### config.mk
export PLATFORM = ihp-sg13g2
export DESIGN_NAME = seq_divider_flat
export DESIGN_NICKNAME = d
export VERILOG_FILES = /design/src/rtl/seq_divider_if.sv /design/src/rtl/seq_divider.sv /design/src/flat_wrapper.sv
export SDC_FILE = /design/constraint.sdc
export NUM_CORES = 1
export LEC_CHECK = 0
export BUFFER_PORTS_ARGS = -buffer_cell sg13g2_buf_2
export CORE_MARGIN = 20
export CORE_UTILIZATION = 39
export CTS_CLUSTER_SIZE = 8
export DETAILED_ROUTE_END_ITERATION = 8
export PLACE_DENSITY = 0.67
export SLEW_MARGIN = 15
export SYNTH_ARGS = -nofsm -noshare
export SYNTH_HDL_FRONTEND = slang
export SYNTH_SLANG_ARGS = --single-unit
### constraint.sdc
create_clock -name clk -period 4.4 [get_ports clk]
set_input_delay 0.66 -clock clk [delete_from_list [all_inputs] [get_ports clk]]
set_output_delay 0.66 -clock clk [all_outputs]
set_load 0.01 [all_outputs]
### src/rtl/seq_divider_if.sv
// Start/done request bus between the execute stage (master) and seq_divider (slave).
interface seq_divider_if #(
    parameter int WIDTH = 32
);
    logic             i_start;
    logic             i_signed;
    logic [WIDTH-1:0] i_dividend;
    logic [WIDTH-1:0] i_divisor;
    logic             o_busy;
    logic             o_done;
    logic [WIDTH-1:0] o_quotient;
    logic [WIDTH-1:0] o_remainder;
    logic             o_div_by_zero;

    modport master (
        output i_start, i_signed, i_dividend, i_divisor,
        input  o_busy, o_done, o_quotient, o_remainder, o_div_by_zero
    );

    modport slave (
        input  i_start, i_signed, i_dividend, i_divisor,
        output o_busy, o_done, o_quotient, o_remainder, o_div_by_zero
    );
endinterface

### src/rtl/seq_divider.sv
// Iterative restoring divider, one quotient bit per clock (DIV/DIVU/REM/REMU).
// Optional macro SEQ_DIV_FAST_ZERO_EN: zero divisor bypasses the iteration phase.
module seq_divider #(
    parameter int WIDTH = 32
) (
    input  logic clk,
    input  logic rst,
    seq_divider_if.slave bus
);
    localparam int CW = $clog2(WIDTH + 1);

    localparam logic [1:0] IDLE = 2'd0;
    localparam logic [1:0] RUN  = 2'd1;
    localparam logic [1:0] FIX  = 2'd2;

    logic [1:0]       state_reg;
    logic [CW-1:0]    count_reg;
    logic [WIDTH-1:0] rem_reg;
    logic [WIDTH-1:0] dq_reg;        // dividend magnitude shifting out, quotient bits shifting in
    logic [WIDTH-1:0] div_mag_reg;
    logic [WIDTH-1:0] dividend_reg;
    logic             q_neg_reg;
    logic             r_neg_reg;
    logic             zero_reg;
    logic             busy_reg;
    logic             done_reg;
    logic             dbz_reg;
    logic [WIDTH-1:0] quotient_reg;
    logic [WIDTH-1:0] remainder_reg;

    logic             a_neg;
    logic             b_neg;
    logic [WIDTH-1:0] a_mag;
    logic [WIDTH-1:0] b_mag;
    logic [WIDTH-1:0] div_inv;
    logic [WIDTH+1:0] trial_next;

    always_comb begin
        a_neg = bus.i_signed & bus.i_dividend[WIDTH-1];
        b_neg = bus.i_signed & bus.i_divisor[WIDTH-1];
        a_mag = a_neg ? (~bus.i_dividend + WIDTH'(1)) : bus.i_dividend;
        b_mag = b_neg ? (~bus.i_divisor + WIDTH'(1)) : bus.i_divisor;
    end

    generate
        for (genvar gi = 0; gi < WIDTH; gi++) begin : g_inv
            assign div_inv[gi] = ~div_mag_reg[gi];
        end
    endgenerate

    // The shifted remainder can reach 2*divisor-1, so the subtract carries two
    // extra bits; the top bit is the borrow that decides restore vs. keep.
    assign trial_next = {1'b0, rem_reg, dq_reg[WIDTH-1]} + {2'b11, div_inv} + (WIDTH+2)'(1);

    always_ff @(posedge clk) begin
        if (rst) begin
            state_reg     <= IDLE;
            count_reg     <= '0;
            rem_reg       <= '0;
            dq_reg        <= '0;
            div_mag_reg   <= '0;
            dividend_reg  <= '0;
            q_neg_reg     <= 1'b0;
            r_neg_reg     <= 1'b0;
            zero_reg      <= 1'b0;
            busy_reg      <= 1'b0;
            done_reg      <= 1'b0;
            dbz_reg       <= 1'b0;
            quotient_reg  <= '0;
            remainder_reg <= '0;
        end else begin
            done_reg <= 1'b0;
            case (state_reg)
                IDLE: begin
                    busy_reg <= 1'b0;
                    // busy_reg still set here means we are in the done cycle
                    if (bus.i_start && !busy_reg) begin
                        busy_reg     <= 1'b1;
                        rem_reg      <= '0;
                        dq_reg       <= a_mag;
                        div_mag_reg  <= b_mag;
                        dividend_reg <= bus.i_dividend;
                        q_neg_reg    <= a_neg ^ b_neg;
                        r_neg_reg    <= a_neg;
                        zero_reg     <= (bus.i_divisor == '0);
                        count_reg    <= CW'(WIDTH);
`ifdef SEQ_DIV_FAST_ZERO_EN
                        state_reg    <= (bus.i_divisor == '0) ? FIX : RUN;
`else
                        state_reg    <= RUN;
`endif
                    end
                end
                RUN: begin
                    if (trial_next[WIDTH+1]) begin
                        rem_reg <= {rem_reg[WIDTH-2:0], dq_reg[WIDTH-1]};
                        dq_reg  <= {dq_reg[WIDTH-2:0], 1'b0};
                    end else begin
                        rem_reg <= trial_next[WIDTH-1:0];
                        dq_reg  <= {dq_reg[WIDTH-2:0], 1'b1};
                    end
                    count_reg <= count_reg - CW'(1);
                    if (count_reg == CW'(1)) begin
                        state_reg <= FIX;
                    end
                end
                FIX: begin
                    done_reg  <= 1'b1;
                    state_reg <= IDLE;
                    if (zero_reg) begin
                        quotient_reg  <= '1;
                        remainder_reg <= dividend_reg;
                        dbz_reg       <= 1'b1;
                    end else begin
                        quotient_reg  <= q_neg_reg ? (~dq_reg + WIDTH'(1)) : dq_reg;
                        remainder_reg <= r_neg_reg ? (~rem_reg + WIDTH'(1)) : rem_reg;
                        dbz_reg       <= 1'b0;
                    end
                end
                default: begin
                    state_reg <= IDLE;
                    busy_reg  <= 1'b0;
                end
            endcase
        end
    end

    assign bus.o_busy        = busy_reg;
    assign bus.o_done        = done_reg;
    assign bus.o_quotient    = quotient_reg;
    assign bus.o_remainder   = remainder_reg;
    assign bus.o_div_by_zero = dbz_reg;
endmodule

### src/flat_wrapper.sv
// flat-port wrapper written by rule: the top's interface ports become plain ports
module seq_divider_flat 
#(
    parameter int WIDTH = 32
)
  (clk, rst, bus_i_start, bus_i_signed, bus_i_dividend, bus_i_divisor, bus_o_busy, bus_o_done, bus_o_quotient, bus_o_remainder, bus_o_div_by_zero);
  seq_divider_if #(.WIDTH(WIDTH)) bus_i ();
  input  logic clk;
  input  logic rst;
  input wire logic [$bits(bus_i.i_start)-1:0] bus_i_start;
  input wire logic [$bits(bus_i.i_signed)-1:0] bus_i_signed;
  input wire logic [$bits(bus_i.i_dividend)-1:0] bus_i_dividend;
  input wire logic [$bits(bus_i.i_divisor)-1:0] bus_i_divisor;
  output wire logic [$bits(bus_i.o_busy)-1:0] bus_o_busy;
  output wire logic [$bits(bus_i.o_done)-1:0] bus_o_done;
  output wire logic [$bits(bus_i.o_quotient)-1:0] bus_o_quotient;
  output wire logic [$bits(bus_i.o_remainder)-1:0] bus_o_remainder;
  output wire logic [$bits(bus_i.o_div_by_zero)-1:0] bus_o_div_by_zero;
  assign bus_i.i_start = bus_i_start;
  assign bus_i.i_signed = bus_i_signed;
  assign bus_i.i_dividend = bus_i_dividend;
  assign bus_i.i_divisor = bus_i_divisor;
  assign bus_o_busy = bus_i.o_busy;
  assign bus_o_done = bus_i.o_done;
  assign bus_o_quotient = bus_i.o_quotient;
  assign bus_o_remainder = bus_i.o_remainder;
  assign bus_o_div_by_zero = bus_i.o_div_by_zero;
  seq_divider #(.WIDTH(WIDTH)) u_core (.clk(clk), .rst(rst), .bus(bus_i));
endmodule
# --- Word-level counts from Yosys, hierarchy flattened ---
# Index checks and enable logic that the tools add are counted.
word_totals:
  register_bits: 206
  wordCells: 95
  input_bits: 68
op_classes:
  bitwise: 39
  n_addsub: 7
  reduce_logical: 9
  mux: 21
  n_eq_ne: 5
ops:
  columns: ["op", "count"]
  rows:
  - ["$mux 32", 9]
  - ["$add 32x1->32 const B", 4]
  - ["$not 32->32", 4]
  - ["$pmux 32 s2", 2]
  - ["$add 33x34->34", 1]
  - ["$add 34x1->34 const B", 1]
  - ["$logic_not 32->1", 1]
  - ["$not 1->1", 32]
  - ["$pmux 6 s2", 1]
  - ["$eq 6x1->1 const B", 1]
  - ["$mux 6", 1]
  - ["$reduce_and 2->1", 3]
  - ["$sub 6x1->6 const B", 1]
  - ["$mux 1", 4]
  - ["$mux 2", 2]
  - ["$ne 2x1->1 const B", 2]
  - ["$pmux 2 s2", 1]
  - ["$and 1x1->1", 2]
  - ["$eq 2x1->1 const B", 1]
  - ["$eq 2x2->1 const B", 1]
  - ["$logic_not 2->1", 1]
  - ["$pmux 1 s2", 1]
  - ["$reduce_bool 2->1", 1]
  - ["$reduce_or 2->1", 1]
  - ["3 further kinds", 3]

# --- Depth between registers and ports, before layout ---
# Gate-level depths: netlist (run 1).
depth:
  word_depth: 5
  ltp_mapped: 20
  mapped_depth_nobuf: 13

# --- Worst setup path after synthesis (run 1) ---
# Ideal clock, no wire load.
synth_timing:
  path_type: "input-to-reg"
  from: "input bus_i_divisor[1]"
  to: "register u_core.div_mag_reg[31]"
  n_path_buf: 3
  arrival_time_ns: 2.640
  slack_ns: 1.644
  stages: 16
  path_cell_list: "buf_4 > nor4_2 > and4_1 > buf_8 > nand4_1 > nor4_2 > nand4_1 > nor4_2 > nand3b_1 > buf_4 > nor4_2 > nand3_1 > or3_1 > o21ai_1 > a22oi_1 > inv_1"
synth_via:
  elab_chain_len: 3
synth_rtl:
  columns: ["element", "line_no", "text"]
  rows:
  - ["start, declared", "flat_wrapper.sv:13", "input wire logic [$bits(bus_i.i_divisor)-1:0] bus_i_divisor;"]
  - ["$not 32->32", "seq_divider.sv:42", "b_mag = b_neg ? (~bus.i_divisor + WIDTH'(1)) : bus.i_divisor;"]
  - ["$add 32x1->32", "seq_divider.sv:42", null]
  - ["$mux 32", "seq_divider.sv:42", null]
  - ["end signal, assigned", "seq_divider.sv:81", "div_mag_reg <= b_mag;"]
  - ["end, declared", "seq_divider.sv:20", "logic [WIDTH-1:0] div_mag_reg;"]
# No other way between the ends.
# A chain may end at the register's enable or synchronous reset.

# --- Worst setup path after layout (run 1) ---
layout_timing:
  from: "register u_core.dq_reg[0]"
  to: "register u_core.quotient_reg[31] (netlist: u_core.bus.o_quotient[31])"
layout_via:
  elab_chain_len: 4
layout_rtl:
  columns: ["element", "line_no", "text"]
  rows:
  - ["start, declared", "seq_divider.sv:19", "logic [WIDTH-1:0] dq_reg;"]
  - ["start signal, assigned", "seq_divider.sv:80", "dq_reg <= a_mag;"]
  - ["start signal, assigned", "seq_divider.sv:97", "dq_reg <= {dq_reg[WIDTH-2:0], 1'b0};"]
  - ["start signal, assigned", "seq_divider.sv:100", "dq_reg <= {dq_reg[WIDTH-2:0], 1'b1};"]
  - ["$not 32->32", "seq_divider.sv:115", "quotient_reg <= q_neg_reg ? (~dq_reg + WIDTH'(1)) : dq_reg;"]
  - ["$add 32x1->32", "seq_divider.sv:115", null]
  - ["$mux 32", "seq_divider.sv:115", null]
  - ["$mux 32", "seq_divider.sv:110", "if (zero_reg) begin"]
  - ["end signal, assigned", "seq_divider.sv:115", null]
  - ["end, declared", "seq_divider.sv:28", "logic [WIDTH-1:0] quotient_reg;"]
# No other way between the ends.

==> flow_metrics.py, run 1 <==
metrics = {
    "logic_synthesis": {
        "synthCells": 1841,
        "syn_area_per_cell_um2": 13.55,
        "synth_flop_cell": "dfrbpq_1",
        "synth_warnings": 1,
        "ys_seq_area_share_pct": 40.44,
        "synth.cell_area_um2": 24950,
        "synth.distinct_cells": 32,
        "ys_seq_elements": 206,
    },
    "detailed_routing": {
        "dr.pass1.iters": 5,
        "route.metal3.wl_um": 24930,
        "metal4_length_um": 1746,
        "metal2_length_um": 26510,
        "wire_per_inst_um": 25.15,
        "drc_errors": 0,
        "viasPerCell": 5.806,
        "ant_nets": 0,
        "vias": 12280,
        "drt_iter0_drc": 529,
        "wirelength_um": 53190,
    },
    "floorplan": {
        "ios": 135,
        "core_um2": 62990,
        "taps": 0,
        "rows": 66,
        "start_util_pct": 39.62,
        "die_h_um": 293.0,
        "die_x_um": 293.0,
        "dieArea_um2": 85820,
    },
    "placement": {
        "portBuffers": 134,
        "routabilityCongestion": 0.5111,
        "hpwlAfterDp_um": 43370,
    },
    "clock_network": {
        "h-tree-depth": 2,
        "cts_hold_buf": 0,
        "cts_tree": "done",
        "clock_latency_ps": 310,
        "cts.path.max_buffers": 3,
        "clk_pin_slew_ps": 30,
        "clk_root_buffer_cell": "buf_8",
        "cts_sinks": 206,
        "cts.repair.resized": 0,
        "postCtsSetupRepairBufs": 0,
        "numCtsBuffers": 31,
    },
    "timing": {
        "rsz0062_at_grt": "false",
        "setup_violations": 0,
        "hold_violations": 0,
        "relSlewSlack_pct": 75.35,
        "hold_slack_ps": 287.0,
        "worstMarginPinSlew_ps": 618.0,
        "fin_crit_sh_pct": 67.34,
        "clock.fmax_mhz": 337.5,
        "finalSetupTns_ps": 0,
        "fanout_violations": 0,
        "skew_ps": 11.88,
        "drv_slew": 0,
        "layout_min_cycle_time_ps": 2963,
    },
    "critical_path": {
        "endpoint_kind": "register",
        "critPathLaunch": "u_core.dq_reg[0]$_SDFFE_PP0P_",
        "crit_type": "register to register",
        "cp_slowest_cell": "or4_1",
        "cp-start-kind": "register",
        "critPathBufInv": 0,
        "rrSetupSlack_ps": 1440,
        "slowest_delay_ps": 300,
        "required_ps": 4580,
        "crit_chain": "or4_1 > nor4_2 > nand4_1 > or4_1 > or3_1 > or4_1 > or3_1 > or3_1 > or4_1 > or3_1 > o21ai_1 > xor2_1 > a21oi_1",
        "cp_top_family": "simple AND/OR/NAND/NOR gates",
        "crit_fanout": 6,
        "arrival_ps": 3140,
        "worstReg2RegStart": "u_core.dq_reg[0]$_SDFFE_PP0P_",
    },
    "global_routing": {
        "grt_start_max_net_pins": 9,
        "grt_pass1_vias": 12420,
        "grt_overflow": 0,
        "track_usage_pct": 7.952,
        "grt_pass1_wl_um": 81550,
        "antenna_found_initial": 0,
    },
    "pwr": {
        "finalPower_w": 0.004861,
        "powerDensity_nw_per_um2": 172.2,
        "p_leak_nw": 2282,
        "worst_ir_drop_vdd_v": 0.006437,
    },
    "layout": {
        "area_growth_pct": 13.12,
        "multiInputGateArea_um2": 12590,
        "final_util_pct": 44.82,
        "seqCellArea_um2": 10090,
        "antenna_cells": 0,
        "nets": 2182,
        "num-fill-cells": 3908,
        "drive_above_1_share_pct": 8.322,
    },
    "worst_hold_path": {
        "hold_path.class": "register to register",
        "worstHoldStart": "u_core.rem_reg[17]$_SDFFE_PP0P_",
    },
    "run_status": {
        "status": "complete, no violations",
    },
    "flow_run": {
        "drv_cap": 0,
    },
}
-- kinds of logic (layout without fill, tap and decap cells) --
group / after synthesis / after routing / share of synthesized area, %
flops: 206 / 206 / 40.44
mux: 2 / 2 / 0.1454
simple gates: 740 / 740 / 24.86
xor+xnor: 177 / 177 / 10.30
compound gates: 396 / 396 / 15.14
buf+inv: 319 / 388 / 9.082
other cells: 1 / 206 / 0.02909
-- worst reg2reg max path: stages, from the launching register on --
cell      delay [ps]
dfrbpq_1         260
or4_1            300
nor4_2           220
nand4_1          240
or4_1            240
or3_1            170
or4_1            200
or3_1            170
or3_1            210
or4_1            240
or3_1            160
o21ai_1          130
xor2_1           210
a21oi_1          100
-- layer usage --
metal	part of all wire (%)	up-vias	global-route usage, %
Metal1	-	6500	-
Metal2	50	5519	18.64
Metal3	47	258	13.51
Metal4	3.3	2	0.1658
Metal5	0	-	0
-- placed cells by master (no fill, tap or decap), types with 37 or more instances in the layout --
cell	count
nor3_1	91
xnor2_1	98
dfrbpq_1	206
a22oi_1	44
tiehi	206
nor2_1	192
o21ai_1	156
nor2b_1	37
buf_2	134
a21oi_1	172
buf_1	135
inv_1	85
xor2_1	79
nand2b_1	38
nand2_1	251
-- final timing paths --
kind,to,cells past startpoint
worst max-delay path,u_core.bus.o_quotient[31]$_SDFFE_PP0P_,13
worst min-delay path,u_core.rem_reg[17]$_SDFFE_PP0P_,2
worst max register to register,u_core.bus.o_quotient[31]$_SDFFE_PP0P_,13
worst min register to register,u_core.rem_reg[17]$_SDFFE_PP0P_,2
-- power breakdown --
| part | total, W | switching [W] | internal, W |
|---|---|---|---|
| logic | 0.000549 | 0.000338 | 0.000211 |
| clock network | 0.00156 | 0.000558 | 0.00100 |
| registers | 0.00275 | 0.0000775 | 0.00267 |
-- stage by stage --
| step | cell area (um2) | setup WS [ps] | std cells |
|---|---|---|---|
| 2_1_floorplan | 26440 | 1644 | 2046 |
| 4_1_cts | 28230 | 1428 | 2115 |
| 3_5_place_dp | 26830 | 1179 | 2081 |
| 3_3_place_gp | 26830 | 1279 | 2081 |
| 6_report | 28230 | 1437 | 2115 |
| 5_1_grt | 28230 | 1225 | 2115 |
-- cell type report --
type | count | share of cell area (%)
clock buffers | 33 | 4.917
multi-input cells | 1315 | 44.59
tie cells | 206 | 5.296
clock inverters | 1 | 0.02571
repair buffers | 269 | 7.777
flip-flops and latches | 206 | 35.75
inverters | 85 | 1.639
-- cells in the mapped netlist (37+ instances only) --
cell,number,share of area (%)
a21oi_1,172,6.3
a22oi_1,44,1.9
buf_1,215,6.3
dfrbpq_1,206,40
inv_1,85,1.9
nand2_1,251,7.3
nand2b_1,38,1.4
nor2_1,192,5.6
nor2b_1,37,1.3
nor3_1,91,3.3
o21ai_1,156,5.7
xnor2_1,98,5.7
xor2_1,79,4.6
No activity file was read; power rests on OpenSTA's default activity.
==> run 2: changes to the inputs <==
PLACE_DENSITY = 0.69   (was 0.67)
clock period = 2.7 ns   (was 4.4 ns; I/O delays follow)
==> flow_metrics.py, run 2 (synthesized netlist as in run 1, its figures left out) <==
metrics = {
    "layout": {
        "area_growth_pct": 14.20,
        "final_common_cell": "nand2_1",
        "final_util_pct": 45.24,
        "final_cell_mix": "nand2_1, tiehi, dfrbpq_1",
        "final_cells": 2144,
        "drive_above_1_share_pct": 8.815,
        "antenna_cells": 0,
        "final_design_area_no_fill_um2": 28500,
        "nets": 2211,
    },
    "clock_network": {
        "clk_root_buffer_cell": "buf_8",
        "cts.path.max_buffers": 3,
        "numCtsBuffers": 31,
        "cts_sinks": 206,
        "h-tree-depth": 2,
        "cts_hold_buf": 0,
        "clk_pin_slew_ps": 30,
        "cts_tree": "done",
        "clock_latency_ps": 310,
    },
    "worst_hold_path": {
        "hold_path.class": "input port to register",
    },
    "timing": {
        "drv_slew": 0,
        "fin_crit_sh_pct": 96.36,
        "rsz0062_at_grt": "true",
        "setup_violations": 0,
        "worstMarginPinSlew_ps": 673.1,
        "clock.fmax_mhz": 384.4,
        "layout_min_cycle_time_ps": 2602,
        "hold_violations": 0,
        "relSlewSlack_pct": 73.16,
        "hold_slack_ps": 294.2,
        "skew_ps": 12.30,
        "worst_slack_ps": 98.21,
        "fanout_violations": 0,
    },
    "floorplan": {
        "dieArea_um2": 85820,
        "rows": 66,
        "die_h_um": 293.0,
        "ios": 135,
        "core_um2": 62990,
        "start_util_pct": 39.62,
        "die_x_um": 293.0,
        "taps": 0,
    },
    "critical_path": {
        "crit_type": "register to register",
        "crit_fanout": 8,
        "arrival_ps": 2800,
        "endpoint_kind": "register",
        "cp-start-kind": "register",
        "required_ps": 2900,
    },
    "pwr": {
        "powerDensity_nw_per_um2": 278.7,
        "worst_ir_drop_vdd_v": 0.01995,
        "p_leak_nw": 2275,
    },
    "global_routing": {
        "grt_pass1_wl_um": 82440,
        "grt_overflow": 0,
        "track_usage_pct": 8.103,
        "grt_start_max_net_pins": 9,
        "antenna_found_initial": 0,
        "grt_pass1_vias": 12350,
    },
    "detailed_routing": {
        "metal4_length_um": 1732,
        "wirelength_um": 54630,
        "vias": 12460,
        "metal2_length_um": 27920,
        "drt_iter0_drc": 753,
        "ant_nets": 0,
        "wire_per_inst_um": 25.48,
        "drc_errors": 0,
        "route.metal3.wl_um": 24980,
        "dr.pass1.iters": 5,
        "viasPerCell": 5.811,
    },
    "placement": {
        "place_ws_ps": 13.27,
        "portBuffers": 134,
        "placed_cell_area_um2": 27030,
        "hpwlAfterDp_um": 44770,
        "placed_cells": 2103,
        "routabilityCongestion": 0.5199,
    },
    "flow_run": {
        "drv_cap": 0,
    },
    "run_status": {
        "status": "complete, no violations",
    },
}
## run 2: cell types whose count changed in the layout (fill, tap and decap cells not counted), sizes merged
cell	delta
buf	+29
## run 2: through the flow
stage	setup TNS, ps	total power, W
after floorplan	0	0.005176
after global placement	0	0.005378
after detailed placement	0	0.005401
after CTS	0	0.007944
after global routing	-611.4	0.008202
final	0	0.007943
## run 2: path summary, 6_finish.rpt
check                                             to  slack, ps                                    start  depth (start not counted)
max                  u_core.rem_reg[15]$_SDFFE_PP0P_        100       u_core.div_mag_reg[0]$_SDFFE_PP0P_                         15
min                 u_core.state_reg[0]$_SDFFE_PP0P_        290                                      rst                          2
max reg2reg          u_core.rem_reg[15]$_SDFFE_PP0P_        100       u_core.div_mag_reg[0]$_SDFFE_PP0P_                         15
min reg2reg  u_core.bus.o_remainder[12]$_SDFFE_PP0P_        300  u_core.bus.o_remainder[12]$_SDFFE_PP0P_                          2
## run 2: repair_timing
item	CTS	global route
setup buffers	0	7
setup endpoints to repair	0	22
gates resized for setup	0	4
hold endpoints to repair	0	0
## run 2: area by class of cell
| class | count | area (um2) |
|---|---|---|
| clock buffer | 33 | 1388 |
| clock inverter | 1 | 7.258 |
| fill | 3869 | 34490 |
| inverter | 85 | 462.7 |
| multi-input combinational | 1315 | 12600 |
| sequential | 206 | 10100 |
| tie | 206 | 1495 |
| timing repair buffer | 298 | 2449 |
## run 2: critical path, cell delays in order, from the launching register on
cell      delay [ps]
dfrbpq_1         210
nor2b_1          150
a21o_1           170
a21o_1           160
a21o_1           130
a22oi_1          150
a21o_1           180
a221oi_1         250
nor3_1           120
nor4_1           250
buf_2            200
buf_1            190
nor3_1            90
xor2_1           110
a22oi_1           80
inv_1             40
## run 2: power by group
group          switching [W]  total, W  internal [W]
registers           0.000122   0.00448       0.00435
logic               0.000563  0.000916      0.000354
clock network       0.000914   0.00255       0.00163
## run 2: layer usage
metal	up-vias	share of wire, %	track usage (%)
Metal1	6563	-	-
Metal2	5605	51	19.33
Metal3	291	46	13.45
Metal4	0	3.2	0.2311
Metal5	-	0	0
==> run 3: changes to the inputs <==
CTS_BUF_LIST = sg13g2_buf_4 sg13g2_buf_8   (was default)
==> flow_metrics.py, run 3 (synthesized netlist as in run 1, its figures left out) <==
metrics = {
    "clock_network": {
        "clock_latency_ps": 280,
        "clk_root_buffer_cell": "buf_8",
        "clk_pin_slew_ps": 30,
        "numCtsBuffers": 31,
        "h-tree-depth": 2,
        "cts_tree": "done",
        "cts_hold_buf": 0,
        "cts.path.max_buffers": 3,
        "cts_sinks": 206,
    },
    "global_routing": {
        "busiest_layer": "Metal2",
        "metal4_usage_pct": 0.2311,
        "track_usage_pct": 8.087,
        "grt_pass1_vias": 12360,
        "grt_overflow": 0,
        "grt.metal3_usage_pct": 13.43,
        "grt_pass1_wl_um": 82250,
        "antenna_found_initial": 0,
        "grt_start_max_net_pins": 9,
        "grt_util_metal2_pct": 19.28,
    },
    "detailed_routing": {
        "drt_iter0_drc": 697,
        "metal2_length_um": 27600,
        "vias": 12450,
        "route.metal3.wl_um": 24890,
        "drc_errors": 0,
        "dr.pass1.iters": 5,
        "viasPerCell": 5.806,
        "metal4_length_um": 1865,
        "wirelength_um": 54370,
        "ant_nets": 0,
        "wire_per_inst_um": 25.36,
    },
    "pwr": {
        "p_sw_w": 0.001464,
        "clkPwrFrac_pct": 23.9,
        "p_leak_nw": 2294,
        "p_int_w": 0.005601,
        "swShare_pct": 20.72,
        "seq_power_share_pct": 63.2,
        "powerDensity_nw_per_um2": 253.5,
        "worst_ir_drop_vdd_v": 0.005966,
        "combPwrFrac_pct": 12.9,
    },
    "timing": {
        "worstMarginPinSlew_ps": 656.2,
        "setup_violations": 0,
        "hold_violations": 0,
        "worst_slack_ps": 140.9,
        "rsz0062_at_grt": "true",
        "layout_min_cycle_time_ps": 2559,
        "skew_ps": 14.01,
        "relSlewSlack_pct": 73.83,
        "drv_slew": 0,
        "clock.fmax_mhz": 390.8,
        "fin_crit_sh_pct": 94.78,
        "hold_slack_ps": 300.1,
        "fanout_violations": 0,
    },
    "critical_path": {
        "cp-start-kind": "register",
        "endpoint_kind": "register",
        "crit_type": "register to register",
        "arrival_ps": 2690,
        "required_ps": 2830,
        "crit_fanout": 5,
    },
    "layout": {
        "area_growth_pct": 11.74,
        "final_common_cell": "nand2_1",
        "nets": 2210,
        "drive_above_1_share_pct": 8.769,
        "final_cell_mix": "nand2_1, tiehi, dfrbpq_1",
        "final_util_pct": 44.27,
        "antenna_cells": 0,
    },
    "floorplan": {
        "die_h_um": 293.0,
        "dieArea_um2": 85820,
        "start_util_pct": 39.62,
        "core_um2": 62990,
        "die_x_um": 293.0,
        "ios": 135,
        "taps": 0,
        "rows": 66,
    },
    "worst_hold_path": {
        "hold_path.class": "register to register",
    },
    "placement": {
        "place_ws_ps": 13.27,
        "hpwlAfterDp_um": 44770,
        "routabilityCongestion": 0.5199,
        "portBuffers": 134,
    },
    "flow_run": {
        "drv_cap": 0,
    },
    "run_status": {
        "status": "complete, no violations",
    },
}
run 3: per-stage QoR:
stage               std cells  cell area, um2  TNS (ps)  power (W)
global placement         2103           27030         0   0.005378
CTS                      2138           27820         0   0.007065
floorplan                2046           26440         0   0.005176
global route             2144           27880    -109.4   0.007324
detailed placement       2103           27030         0   0.005401
finish                   2144           27880         0   0.007067
run 3: worst max-delay path, cell delays in order (launching register included):
cell,delay [ps]
dfrbpq_2,200
or4_1,260
nor4_2,190
nand4_1,200
or4_1,230
or3_1,160
or4_1,190
or3_1,160
or3_1,150
or4_1,210
or3_1,150
o21ai_1,110
xor2_1,120
a21oi_1,70
run 3: power by group through the flow:
stage / logic (W) / clock network [W] / registers, W
6_report: 0.000911 / 0.00169 / 0.00447
5_1_grt: 0.00102 / 0.00183 / 0.00448
4_1_cts: 0.000895 / 0.00170 / 0.00447
3_5_place_dp: 0.000891 / 0 / 0.00451
3_3_place_gp: 0.000874 / 0 / 0.00450
2_1_floorplan: 0.000759 / 0 / 0.00442
run 3: cell type report:
type	instances	area (um2)
inverter	85	462.7
sequential	206	10100
clock buffer	33	778.4
fill	3917	35110
timing repair buffer	297	2442
multi-input combinational	1315	12600
tie	206	1495
clock inverter	2	10.89
run 3: worst paths after layout:
check	startpoint	end	slack, ps	cells after the start
worst max register to register	u_core.dq_reg[1]$_SDFFE_PP0P_	u_core.bus.o_quotient[31]$_SDFFE_PP0P_	140	13
worst min-delay path	u_core.bus.o_remainder[12]$_SDFFE_PP0P_	u_core.bus.o_remainder[12]$_SDFFE_PP0P_	300	2
worst min register to register	u_core.bus.o_remainder[12]$_SDFFE_PP0P_	u_core.bus.o_remainder[12]$_SDFFE_PP0P_	300	2
worst max-delay path	u_core.dq_reg[1]$_SDFFE_PP0P_	u_core.bus.o_quotient[31]$_SDFFE_PP0P_	140	13
run 3: routing by layer:
layer / share of wire [%] / vias to the layer above
Metal2: 51 / 5590
Metal5: 0.020 / -
Metal1: - / 6566
Metal3: 46 / 291
Metal4: 3.4 / 2
run 3: repair_timing:
item	4_1_cts	5_1_grt
resized for setup	0	4
setup buffers	0	6
setup endpoints to repair	0	22
